## src/rtl/arbiter_rr_burst.sv

```systemverilog
// N-client memory arbiter: fixed-priority or round-robin grant, write-burst locking, read return by id.
// Optional per-client grant counters are built when ARB_STATS_EN is defined.
module arbiter_rr_burst #(
   parameter int AN    = 24,
   parameter int DN    = 16,
   parameter int IN    = 2,
   parameter int N     = 4,
   parameter int BURST = 8,
   parameter int MODE  = 0
) (
   input  logic            clkSYS,
   input  logic            n_reset,
   input  logic [N-1:0]    req,
   input  logic [N-1:0]    wr,
   input  logic [N*AN-1:0] addr,
   input  logic [N*DN-1:0] data,
   output logic [N-1:0]    ack,
   output logic [N-1:0]    valid,
   output logic [DN-1:0]   rdata,
   output logic            mem_req,
   output logic            mem_wr,
   output logic [AN-1:0]   mem_addr,
   output logic [DN-1:0]   mem_data,
   output logic [IN-1:0]   mem_id,
   input  logic            mem_ack,
   input  logic            mem_valid,
   input  logic [DN-1:0]   mem_rdata,
   input  logic [IN-1:0]   mem_rid,
   output logic [N*16-1:0] grant_cnt
);

   localparam int GW = (N > 1) ? $clog2(N) : 1;
   localparam int BW = (BURST > 1) ? $clog2(BURST) : 1;

   typedef enum logic {IDLE, BUSY} state_t;

   state_t          state, state_nx;
   logic [GW-1:0]   g, g_nx, rr_ptr, rr_nx, winner, g_inc;
   logic [BW-1:0]   beat, beat_nx;
   logic            any_req;
   logic [N-1:0]    valid_nx;

   assign any_req = |req;
   assign g_inc   = (g == GW'(N-1)) ? '0 : g + 1'b1;

   // Winner search starts at rr_ptr in round-robin mode, at index 0 otherwise.
   always_comb begin : arbitrate
      int unsigned idx;
      logic        found;
      winner = '0;
      found  = 1'b0;
      idx    = 0;
      for (int unsigned k = 0; k < N; k++) begin
         if (MODE == 1) idx = (32'(rr_ptr) + k) % N;
         else           idx = k;
         if (!found && req[idx]) begin
            winner = GW'(idx);
            found  = 1'b1;
         end
      end
   end

   always_comb begin
      state_nx = state;
      g_nx     = g;
      beat_nx  = beat;
      rr_nx    = rr_ptr;
      ack      = '0;
      mem_req  = 1'b0;
      mem_wr   = 1'b0;
      mem_addr = '0;
      mem_data = '0;
      mem_id   = '0;
      case (state)
         IDLE: begin
            if (any_req) begin
               g_nx     = winner;
               state_nx = BUSY;
            end
         end
         BUSY: begin
            mem_req  = req[g];
            mem_wr   = wr[g];
            mem_addr = addr[32'(g)*AN +: AN];
            mem_data = data[32'(g)*DN +: DN];
            mem_id   = IN'(g);
            ack[g]   = mem_req & mem_ack;
            if (!req[g]) begin
               state_nx = IDLE;
               beat_nx  = '0;
               rr_nx    = g_inc;
            end else if (mem_ack) begin
               if (!wr[g] || beat == BW'(BURST-1)) begin
                  state_nx = IDLE;
                  beat_nx  = '0;
                  rr_nx    = g_inc;
               end else begin
                  beat_nx = beat + 1'b1;
               end
            end
         end
         default: state_nx = IDLE;
      endcase
   end

   always_ff @(posedge clkSYS or negedge n_reset) begin
      if (!n_reset) begin
         state  <= IDLE;
         g      <= '0;
         beat   <= '0;
         rr_ptr <= '0;
      end else begin
         state  <= state_nx;
         g      <= g_nx;
         beat   <= beat_nx;
         rr_ptr <= rr_nx;
      end
   end

   // Read return is independent of the grant state; ids beyond N match no client.
   always_comb begin
      valid_nx = '0;
      for (int unsigned i = 0; i < N; i++)
         valid_nx[i] = mem_valid && (32'(mem_rid) == i);
   end

   always_ff @(posedge clkSYS or negedge n_reset) begin
      if (!n_reset) begin
         valid <= '0;
         rdata <= '0;
      end else begin
         valid <= valid_nx;
         if (mem_valid) rdata <= mem_rdata;
      end
   end

`ifdef ARB_STATS_EN
   logic [15:0] cnt [N];

   always_ff @(posedge clkSYS or negedge n_reset) begin
      if (!n_reset) begin
         for (int unsigned i = 0; i < N; i++) cnt[i] <= '0;
      end else if (state == IDLE && any_req && cnt[winner] != 16'hffff) begin
         cnt[winner] <= cnt[winner] + 1'b1;
      end
   end

   always_comb begin
      grant_cnt = '0;
      for (int unsigned i = 0; i < N; i++) grant_cnt[i*16 +: 16] = cnt[i];
   end
`else
   assign grant_cnt = '0;
`endif

endmodule
```

## config.mk

```make
export PLATFORM = ihp-sg13g2
export DESIGN_NAME = arbiter_rr_burst
export DESIGN_NICKNAME = d
export VERILOG_FILES = /design/src/rtl/arbiter_rr_burst.sv
export SDC_FILE = /design/constraint.sdc
export NUM_CORES = 1
export LEC_CHECK = 0
export ABC_AREA = 1
export BUFFER_PORTS_ARGS = -buffer_cell sg13g2_buf_2
export CAP_MARGIN = 20
export CORE_MARGIN = 20
export CORE_UTILIZATION = 41
export CTS_CLUSTER_SIZE = 7
export DETAILED_ROUTE_END_ITERATION = 6
export HOLD_SLACK_MARGIN = 0.05
export PLACE_DENSITY_LB_ADDON = 0.15
export SYNTH_ARGS = -nofsm -noshare
export SYNTH_HDL_FRONTEND = slang
export SYNTH_SLANG_ARGS = --single-unit
```

## constraint.sdc

```tcl
create_clock -name clkSYS -period 1.7 [get_ports clkSYS]
set_clock_uncertainty 0.05 [all_clocks]
set_input_delay 0.51 -clock clkSYS [delete_from_list [all_inputs] [get_ports clkSYS]]
set_output_delay 0.51 -clock clkSYS [all_outputs]
set_load 0.01 [all_outputs]
```

; Word-level counts from Yosys, hierarchy flattened
; Cells that the tools add are included.
[totals]
ff_bits = 26
output_inout_bits = 132
wordCells = 62
[op_classes]
n_addsub = 1
n_mul = 1
n_lt_le_gt_ge = 2
eq_ne = 5
n_shift = 2
n_mux = 26
n_bitwise = 3
reduce_logical = 17
[op_table]
columns = operator, n
row1 = 96-bit by 8-bit indexed part select with 24-bit output, 1
row2 = 64-bit by 7-bit indexed part select with 16-bit output, 1
row3 = 24-bit 2-to-1 mux, 1
row4 = 16-bit 2-to-1 mux, 1
row5 = 1-bit 2-to-1 mux, 13
row6 = 3-bit 2-to-1 mux, 3
row7 = 1-bit logical AND, 8
row8 = 2-bit 2-to-1 mux, 3
row9 = 4-bit AND, 1
row10 = 1-bit binary-select mux with 2-bit select, 2
row11 = 2-bit equality test (second input constant), 2
row12 = 1-bit zero test, 4
row13 = 2-bit by 2-bit multiplier with 4-bit output (second input constant), 1
row14 = 4-bit 2-to-1 mux, 1
row15 = 2-bit AND reduction, 2
row16 = 4-bit OR reduction, 1
row17 = 3-bit by 1-bit adder with 3-bit output (second input constant), 1
row18 = 3-bit equality test (second input constant), 1
row19 = 2-bit by 3-bit < comparator with 1-bit output (second input constant), 1
row20 = 1-bit demux with 2-bit select, 1
row21 = 2-bit by 1-bit equality test with 1-bit output (second input constant), 1
row22 = 2-bit by 1-bit >= comparator with 1-bit output (second input constant), 1
row23 = 2-bit zero test, 1
row24 = 2-bit inequality test (second input constant), 1
row25 = other kinds (4), 4

; Depth between registers and ports, before layout
; Gate-level depths: netlist of run 1.
[depth]
word_depth = 10
mapped_depth = 10

; Least setup slack after synthesis of run 1
; Ideal clock, no wire load.
[synth_path]
path_kind = input to output
startpoint = in req[3]
endpoint = out ack[0]
t_arrival_ns = 0.960
t_required_ns = 1.140
path_slack_ns = 0.180
path_stages = 6
n_path_buf = 0
path_cell_list = nand3_1 -> nand2_1 -> nor2_1 -> nor2_2 -> nand2_2 -> nor2b_1
[synth_between]
elab_chain_len = 5
[synth_lines]
columns = element, line
row1 = "start, declared", 13  ; input logic [N-1:0] req,
row2 = 1-bit binary-select mux with 2-bit select, 82  ; mem_req = req[g];
row3 = 1-bit 2-to-1 mux (not written as such), 82
row4 = 1-bit AND, 87  ; ack[g] = mem_req & mem_ack;
row5 = 4-bit AND (no line), n/a
row6 = 4-bit 2-to-1 mux, 74  ; case (state)
row7 = "end, declared", 17  ; output logic [N-1:0] ack,
; No other way between the ends. The select of a mux whose other input is x is not followed.

; Worst setup path after layout of run 1
[layout_path]
startpoint = reg g[0]
endpoint = out mem_data[7]
[layout_between]
elab_chain_len = 2
[layout_lines]
columns = element, line
row1 = "start, declared", 38  ; logic [GW-1:0] g, g_nx, rr_ptr, rr_nx, winner, g_inc;
row2 = "start signal, assigned", 114  ; g <= g_nx;
row3 = 64-bit by 7-bit indexed part select with 16-bit output, 85  ; mem_data = data[32'(g)*DN +: DN];
row4 = 16-bit 2-to-1 mux, 74
row5 = "end, declared", 23  ; output logic [DN-1:0] mem_data,
; No other way between the ends.

==> results of run 1 <==
[cell usage after synthesis (all sizes together)]
library cell	instances
buf	88
tielo	1
nor2b	6
a21o	1
or2	1
nand3	6
dfrbpq	26
mux2	16
nand2	61
a22oi	1
a221oi	40
nor2	55
o21ai	45
inv	58
nor3	7
a21oi	2
[power groups by stage]
stage | clock [uW] | sequential [uW] | combinational, uW
finish | 241 | 989 | 3020
global route | 274 | 996 | 3290
CTS | 248 | 984 | 2630
detailed placement | 0 | 991 | 2560
global placement | 0 | 986 | 2510
floorplan | 0 | 968 | 1380
[routing by layer]
layer	vias up	routed length [microns]
Metal1	1872	-
Metal2	1661	10200
Metal3	158	8820
Metal4	0	1120
Metal5	-	0
[state kept, by name (all words and copies together) (netlist names)]
name and cells:
beat 3, g 2, rdata 16, state 1
valid 4
[layout make-up]
type	count	area, sq um
inverters	58	327
clock inverters	2	10.9
fillers	552	3060
flip-flops and latches	26	1280
tie cells	64	464
repair buffers	324	3110
clock buffers	5	72.6
multi-input cells	241	2450
[per-stage QoR]
stage | util | total power (uW) | hold slack, ns
CTS | 0.686 | 3860 | 0.254
global placement | 0.673 | 3500 | 0.239
floorplan | - | 2340 | 0.221
detailed placement | 0.673 | 3550 | 0.239
global route | 0.716 | 4560 | 0.282
finish | 0.716 | 4250 | 0.263
[logic make-up after synthesis]
kind of cell / synth area share
compound gates: 0.223
simple gates: 0.225
other cells: 0.00157
flops: 0.276
mux: 0.0629
buf+inv: 0.212
[worst max-delay path, delay by kind of cell, from the launching register on]
kind,cells,cell delay [ns]
compound gates,2,0.11
flops,1,0.23
simple gates,3,0.29
buf+inv,3,0.33
[how the worst max path moves through the flow]
stage / startpoint / to / slack, ns / depth (start not counted)
after floorplan: req[3] / ack[0] / 0.18 / 6
after global placement: req[3] / ack[2] / 0.03 / 8
after detailed placement: req[3] / ack[2] / -0.009 / 8
after CTS: req[3] / ack[2] / -0.006 / 8
after global routing: g[0] / mem_addr[20] / -0.11 / 8
final: g[0] / mem_data[7] / -0.02 / 8
[what timing repair did]
item,CTS,global route
hold endpoints to repair,0,0
setup buffers,4,7
gates resized for setup,11,55
pin swaps,4,31
setup endpoints to repair,42,44
==> summary.txt, run 1 <==
Timing
  – Slew margin rel.: 0.904
  – F_max: 0.581 GHz
  – Final Max Tran Viols: 0
  – Post-route setup slack: -0.0212 ns
  – Final period util: 1.01
  – Setup-failing EPs final: 3
  – Final number of hold-violating endpoints: 0
  – Fin crit period: 1.72 ns
  – Max-fanout violation count: 0
  – Setup TNS: -0.0413 ns
  – RSZ-0062 raised after global routing: yes
  – Worst Max-Slew Pin Slew: 0.239 ns

Final layout
  – # diodes: 0
  – Most frequent cells in the layout: buf_2, tielo, inv_1
  – Layout cell share with drive strength beyond 1: 0.460
  – Layout Cells excl Fill: 720
  – Commonest non-fill, non-tap cell in the layout: buf_2
  – Area Overhead vs Synth: 67.0%
  – Fin area: 7710 sq um
  – Fin nets: 910

Worst setup path
  – Slowest CP cell: dfrbpq_2
  – Worst flop-to-flop path startpoint: g[0]
  – Critical Path RT: 1.14 ns
  – Crit path DAT: 1.16 ns
  – CP peak stage delay: 0.23 ns
  – Reg-to-reg endpoint: beat[1]
  – Reg-to-reg slack, setup: 0.53 ns
  – Most used cell, CP: buf_8
  – Critical path cell sequence: nor2_2, buf_8, buf_8, nand2_1, o21ai_1, a221oi_1, nor2_1, buf_2
  – WS Path Type: reg2out
  – CP Max Fanout: 8
  – Crit end category: primary output
  – Depth of the worst register-to-register path: 9
  – Startpoint Class: flop

Logic synthesis
  – Cell taking the most area after synthesis: dfrbpq_1
  – Post-synth cell types: 21
  – Post-synth top area share: 0.276
  – Largest cells by area after synthesis: dfrbpq_1, buf_1, a221oi_1
  – Cells after synthesis: 414
  – Register area share after synthesis: 0.276
  – FF+latch count, synth: 26
  – Average cell area after synthesis: 11.2 sq um
  – Ys Warns: 1
  – Synthesized area: 4620 sq um

Power and ir drop
  – P_leak: 0.248 uW
  – Int Pwr: 2470 uW
  – Comb power frac: 0.711
  – Switch Pwr: 1780 uW
  – Clock Power Share: 0.057
  – Switching portion of total power: 0.418
  – Peak supply drop: 0.0121 V
  – Power Dens Cells: 551 nW/um^2
  – Flop pwr share: 0.232

Floorplan
  – Die Span X: 146 microns
  – N_taps: 0
  – Die Height: 146 microns
  – Core area: 10800 sq um
  – IO Pins: 322
  – Site Rows: 27
  – Starting Density: 0.428
  – Die area: 21400 sq um

Placed design
  – Placed Cells: 703
  – Placed wire-length estimate: 17700 microns
  – Area after DPL: 7250 sq um
  – Port bufs: 257
  – Place WS: -0.00930 ns
  – Placer Congestion: 0.663

Flow run
  – Max Cap Violations: 0

CTS
  – Clock root buffer: buf_4
  – CTS max path bufs: 2
  – Clock Latency Late Sink: 0.20 ns
  – Clock transition at path regs: 0.05 ns
  – # H-tree levels: 2
  – CTS sink count: 26
  – TritonCTS Buffers: 5
  – CTS tree: built
  – CTS Hold Bufs: 0

Global routing
  – Routing usage on Metal3: 0.188
  – Global-route wire length before repair: 28300 microns
  – GR Layer Usage Metal2: 0.305
  – Gr usage total: 0.121
  – Busiest grt layer: Metal2
  – Antenna violations before repair: 0
  – Total gr overflow: 0
  – Vias in the first global route: 3667
  – Metal4 Resource Use GR: 0.00560
  – Largest net degree at the start of global routing: 9

Route
  – Drt pass-1 iters: 5
  – Routed wire per std cell: 28.0 microns
  – Antenna-violating nets left: 0
  – Vias per inst: 5.13
  – Via count: 3691
  – Iteration-0 DRC count of the detailed router: 231
  – Final WL: 20200 microns
  – DRC Markers: 0

Min path
  – Hold Crit Endpoint: beat[2]
  – Hold_sp: beat[2]
  – Tightest Hold Check Type: reg2reg
  – Hold Crit Depth: 2

Status
  – Status: finished, violations left
  – Failing checks: setup timing
(Power assumes the default switching activity.)
==> run 2: changes to the inputs <==
==> constraint.sdc (replaced) <==
create_clock -name clkSYS -period 1.7 [get_ports clkSYS]
set_clock_uncertainty 0.05 [all_clocks]
set_input_delay 0.425 -clock clkSYS [delete_from_list [all_inputs] [get_ports clkSYS]]
set_output_delay 0.425 -clock clkSYS [all_outputs]
set_load 0.01 [all_outputs]
==> summary.txt, run 2 (synthesis gave the netlist of run 1 again) <==
CTS
  – CTS tree: built
  – CTS sink count: 26
  – CTS Hold Bufs: 0
  – CTS max path bufs: 2
  – # H-tree levels: 2
  – Clock Latency Late Sink: 0.19 ns
  – TritonCTS Buffers: 5
  – Clock transition at path regs: 0.05 ns
  – Clock root buffer: buf_4

Timing
  – Setup TNS: 0 ns
  – Max-fanout violation count: 0
  – Final period util: 0.952
  – Slew margin rel.: 0.914
  – Final number of hold-violating endpoints: 0
  – Fin crit period: 1.62 ns
  – RSZ-0062 raised after global routing: yes
  – Worst Max-Slew Pin Slew: 0.216 ns
  – Final Max Tran Viols: 0
  – F_max: 0.618 GHz
  – Setup-failing EPs final: 0

Global routing
  – Global-route wire length before repair: 28000 microns
  – Gr usage total: 0.121
  – Vias in the first global route: 3595
  – Total gr overflow: 0
  – Antenna violations before repair: 0
  – Largest net degree at the start of global routing: 9

Final layout
  – Largest register by flop count: rdata
  – Fin nets: 894
  – Max FFs per register: 16
  – # diodes: 0
  – Most frequent cells in the layout: buf_2, tielo, nand2_1
  – Commonest non-fill, non-tap cell in the layout: buf_2
  – Final Util: 0.678
  – Biggest regs: rdata x16, valid x4, beat x3
  – Layout Cells excl Fill: 704
  – Fin area: 7310 sq um
  – Layout cell share with drive strength beyond 1: 0.412
  – Area Overhead vs Synth: 58.2%

Flow run
  – Max Cap Violations: 0

Worst setup path
  – Critical path cell sequence: inv_1, nand2_1, inv_2, buf_2, a221oi_1, nor2_1, buf_2
  – CP peak stage delay: 0.23 ns
  – Worst flop-to-flop path startpoint: g[0]
  – Worst setup path endpoint: mem_data[0]
  – Critical Path RT: 1.22 ns
  – Crit end category: primary output
  – Startpoint Class: flop
  – CP Max Fanout: 8
  – Crit path DAT: 1.14 ns
  – Most used cell, CP: buf_2
  – Depth of the worst register-to-register path: 11
  – Reg-to-reg endpoint: beat[2]
  – Slowest CP cell: dfrbpq_2
  – Reg-to-reg slack, setup: 0.49 ns
  – CP Launch Point: g[1]
  – WS Path Type: reg2out

Placed design
  – Port bufs: 257
  – Area after DPL: 7160 sq um
  – Placer Congestion: 0.662
  – Placed wire-length estimate: 17800 microns
  – Placed Cells: 693

Route
  – Final WL: 19800 microns
  – Routed wire per std cell: 28.1 microns
  – Antenna-violating nets left: 0
  – Vias per inst: 5.17
  – Iteration-0 DRC count of the detailed router: 236
  – Via count: 3641
  – Drt pass-1 iters: 5
  – DRC Markers: 0

Power and ir drop
  – Power Dens Cells: 525 nW/um^2
  – P_leak: 0.263 uW
  – Peak supply drop: 0.0169 V

Floorplan
  – Die Height: 146 microns
  – IO Pins: 322
  – Starting Density: 0.428
  – Core area: 10800 sq um
  – Die Span X: 146 microns
  – Die area: 21400 sq um
  – N_taps: 0
  – Site Rows: 27

Min path
  – Tightest Hold Check Type: reg2reg

Status
  – Status: finished clean
==> run 2: worst min-delay path by stage <==
stage	start	to	slack, ns	cells past startpoint
finish	beat[2]	beat[2]	0.25	2
global route	beat[2]	beat[2]	0.27	2
global placement	beat[2]	beat[2]	0.24	2
CTS	beat[2]	beat[2]	0.25	2
floorplan	beat[2]	beat[2]	0.22	2
detailed placement	beat[2]	beat[2]	0.24	2
==> run 2: cell type report <==
type,count,area [sq um]
clock inverter,2,10.9
fill,585,3470
inverter,58,321
sequential,26,1280
tie,64,464
multi-input combinational,241,2360
clock buffer,5,72.6
timing repair buffer,308,2800
==> run 2: per-stage QoR <==
step	power (uW)	setup WS, ns	hold slack, ns
after floorplan	2340	0.350	0.221
after global placement	3460	0.154	0.237
after detailed placement	3510	0.112	0.239
after CTS	3770	-0.0382	0.252
after global routing	4140	-0.0149	0.270
final	3840	0.0808	0.245
==> run 2: what timing repair did <==
item / CTS / global route
setup buffers: 1 / 3
resized for setup: 1 / 16
endpoints found under the setup margin: 23 / 44
pin swaps: 0 / 4
hold endpoints to repair: 0 / 0
==> run 2: critical path, delay by kind of cell (launching register included) <==
family	cells	cell delay [ns]
buffers and inverters	4	0.40
flip-flops	1	0.23
AO/OA/AOI/OAI	1	0.20
AND/OR/NAND/NOR	2	0.12
==> run 2: per-layer routing <==
metal   up-vias  wire length, microns  GRT usage  part of all wire
Metal4        0                   867          0             0.044
Metal5        -                     0          0                 0
Metal3      155                  8840      0.191              0.45
Metal2     1642                 10100      0.306              0.51
Metal1     1844                     -          -                 -
==> run 2: where the power goes <==
part / internal [uW] / switching, uW / total [uW]
Clock: 112 / 130 / 243
Sequential: 930 / 52.6 / 982
Combinational: 1130 / 1490 / 2610
Total: 2170 / 1670 / 3840
==> run 3: changes to the inputs <==
==> constraint.sdc (replaced) <==
create_clock -name clkSYS -period 1.7 [get_ports clkSYS]
set_clock_uncertainty 0.05 [all_clocks]
set_input_delay 0.255 -clock clkSYS [delete_from_list [all_inputs] [get_ports clkSYS]]
set_output_delay 0.255 -clock clkSYS [all_outputs]
set_load 0.01 [all_outputs]
==> summary.txt, run 3 (synthesis gave the netlist of run 1 again) <==
Status
  – Status: finished clean

CTS
  – Clock transition at path regs: 0.05 ns
  – Clock Latency Late Sink: 0.19 ns
  – TritonCTS Buffers: 5
  – Clock root buffer: buf_4
  – CTS sink count: 26
  – # H-tree levels: 2
  – CTS tree: built
  – CTS max path bufs: 2

Worst setup path
  – Worst path bufs/invs: 5
  – CP delay by family, top: buffers and inverters
  – CP Max Fanout: 6
  – Critical path cell sequence: buf_2, nor2_2, buf_1, buf_1, buf_1, nand2_1, o21ai_1, a221oi_1, nor2_1, buf_2
  – WS Path Type: reg2out
  – Startpoint Class: flop
  – Most used cell, CP: buf_1
  – Slowest CP cell: dfrbpq_1
  – Critical Path RT: 1.39 ns
  – Crit path DAT: 1.32 ns
  – Crit end category: primary output
  – CP peak stage delay: 0.21 ns

Final layout
  – Biggest regs: rdata x16, valid x4, beat x3
  – Area Overhead vs Synth: 57.4%
  – Commonest non-fill, non-tap cell in the layout: buf_2
  – Most frequent cells in the layout: buf_2, tielo, inv_1
  – # diodes: 0
  – Max FFs per register: 16
  – Layout Cells excl Fill: 698
  – Final Util: 0.674
  – Layout cell share with drive strength beyond 1: 0.405
  – Fin nets: 888
  – Largest register by flop count: rdata
  – Fin area: 7270 sq um

Flow run
  – Max Cap Violations: 0

Timing
  – Final Max Tran Viols: 0
  – F_max: 0.617 GHz
  – Final period util: 0.954
  – Final number of hold-violating endpoints: 0
  – Max-fanout violation count: 0
  – Setup TNS: 0 ns
  – RSZ-0062 raised after global routing: yes
  – Slew margin rel.: 0.908
  – Fin crit period: 1.62 ns
  – Setup-failing EPs final: 0
  – Worst Max-Slew Pin Slew: 0.231 ns

Route
  – Vias per inst: 5.20
  – Drt pass-1 iters: 4
  – Routed wire per std cell: 28.4 microns
  – Final WL: 19800 microns
  – Antenna-violating nets left: 0
  – Via count: 3627
  – Iteration-0 DRC count of the detailed router: 266
  – DRC Markers: 0

Floorplan
  – Die Height: 146 microns
  – IO Pins: 322
  – Core area: 10800 sq um
  – Site Rows: 27
  – N_taps: 0
  – Die Span X: 146 microns
  – Starting Density: 0.428
  – Die area: 21400 sq um

Placed design
  – Placed wire-length estimate: 17700 microns
  – Port bufs: 257
  – Area after DPL: 7120 sq um
  – Placed Cells: 688
  – Placer Congestion: 0.661

Global routing
  – Global-route wire length before repair: 28000 microns
  – Total gr overflow: 0
  – Antenna violations before repair: 0
  – Vias in the first global route: 3514
  – Gr usage total: 0.121
  – Largest net degree at the start of global routing: 9

Power and ir drop
  – Power Dens Cells: 528 nW/um^2
  – Total Power: 3840 uW
  – P_leak: 0.266 uW
  – Peak supply drop: 0.00672 V

Min path
  – Tightest Hold Check Type: in2reg
==> run 3: cell count changes in the layout (fill, tap and decap cells not counted), moves of 2 or more <==
cell      previous run  this run
dfrbpq_1            24        26
nand2_1             59        57
dfrbpq_2             2         0
nand2_2              2         4
buf_2              270       264
==> run 3: final timing paths <==
path / cells after the start / slack, ns / to / startpoint
max: 10 / 0.08 / mem_data[11] / g[1]
min: 2 / 0.14 / valid[1] / mem_rid[1]
max reg2reg: 10 / 0.40 / beat[2] / g[1]
min reg2reg: 2 / 0.26 / beat[2] / beat[2]
max in group asynchronous: 2 / 1.05 / rdata[3] / n_reset
min in group asynchronous: 1 / 0.25 / rdata[4] / n_reset
==> run 3: final cells by class <==
type	instances	area, sq um
fill	581	3510
timing repair buffer	302	2760
multi-input combinational	241	2370
sequential	26	1270
tie	64	464
inverter	58	319
clock buffer	5	72.6
clock inverter	2	10.9
==> run 3: through the flow <==
| step | hold WS (ns) | worst slack, ns |
|---|---|---|
| after floorplan | 0.221 | 0.622 |
| after global placement | 0.239 | 0.242 |
| after detailed placement | 0.239 | 0.225 |
| after CTS | 0.137 | 0.00219 |
| after global routing | 0.138 | -0.0118 |
| final | 0.143 | 0.0781 |
==> run 3: timing repair <==
item,CTS,global route
gates resized for setup,0,12
hold buffers,0,0
setup buffers,0,3
endpoints found under the setup margin,0,32
==> run 3: report_power, final <==
group          switching [uW]  total (uW)  internal (uW)
clock network             127         239            112
registers                49.9         975            925
logic                    1500        2620           1130
==> run 3: metal layers <==
metal | track usage | wire length (microns) | up-vias
Metal1 | - | - | 1831
Metal5 | 0 | 0 | -
Metal2 | 0.304 | 10100 | 1664
Metal4 | 0.00172 | 710 | 0
Metal3 | 0.190 | 8980 | 132
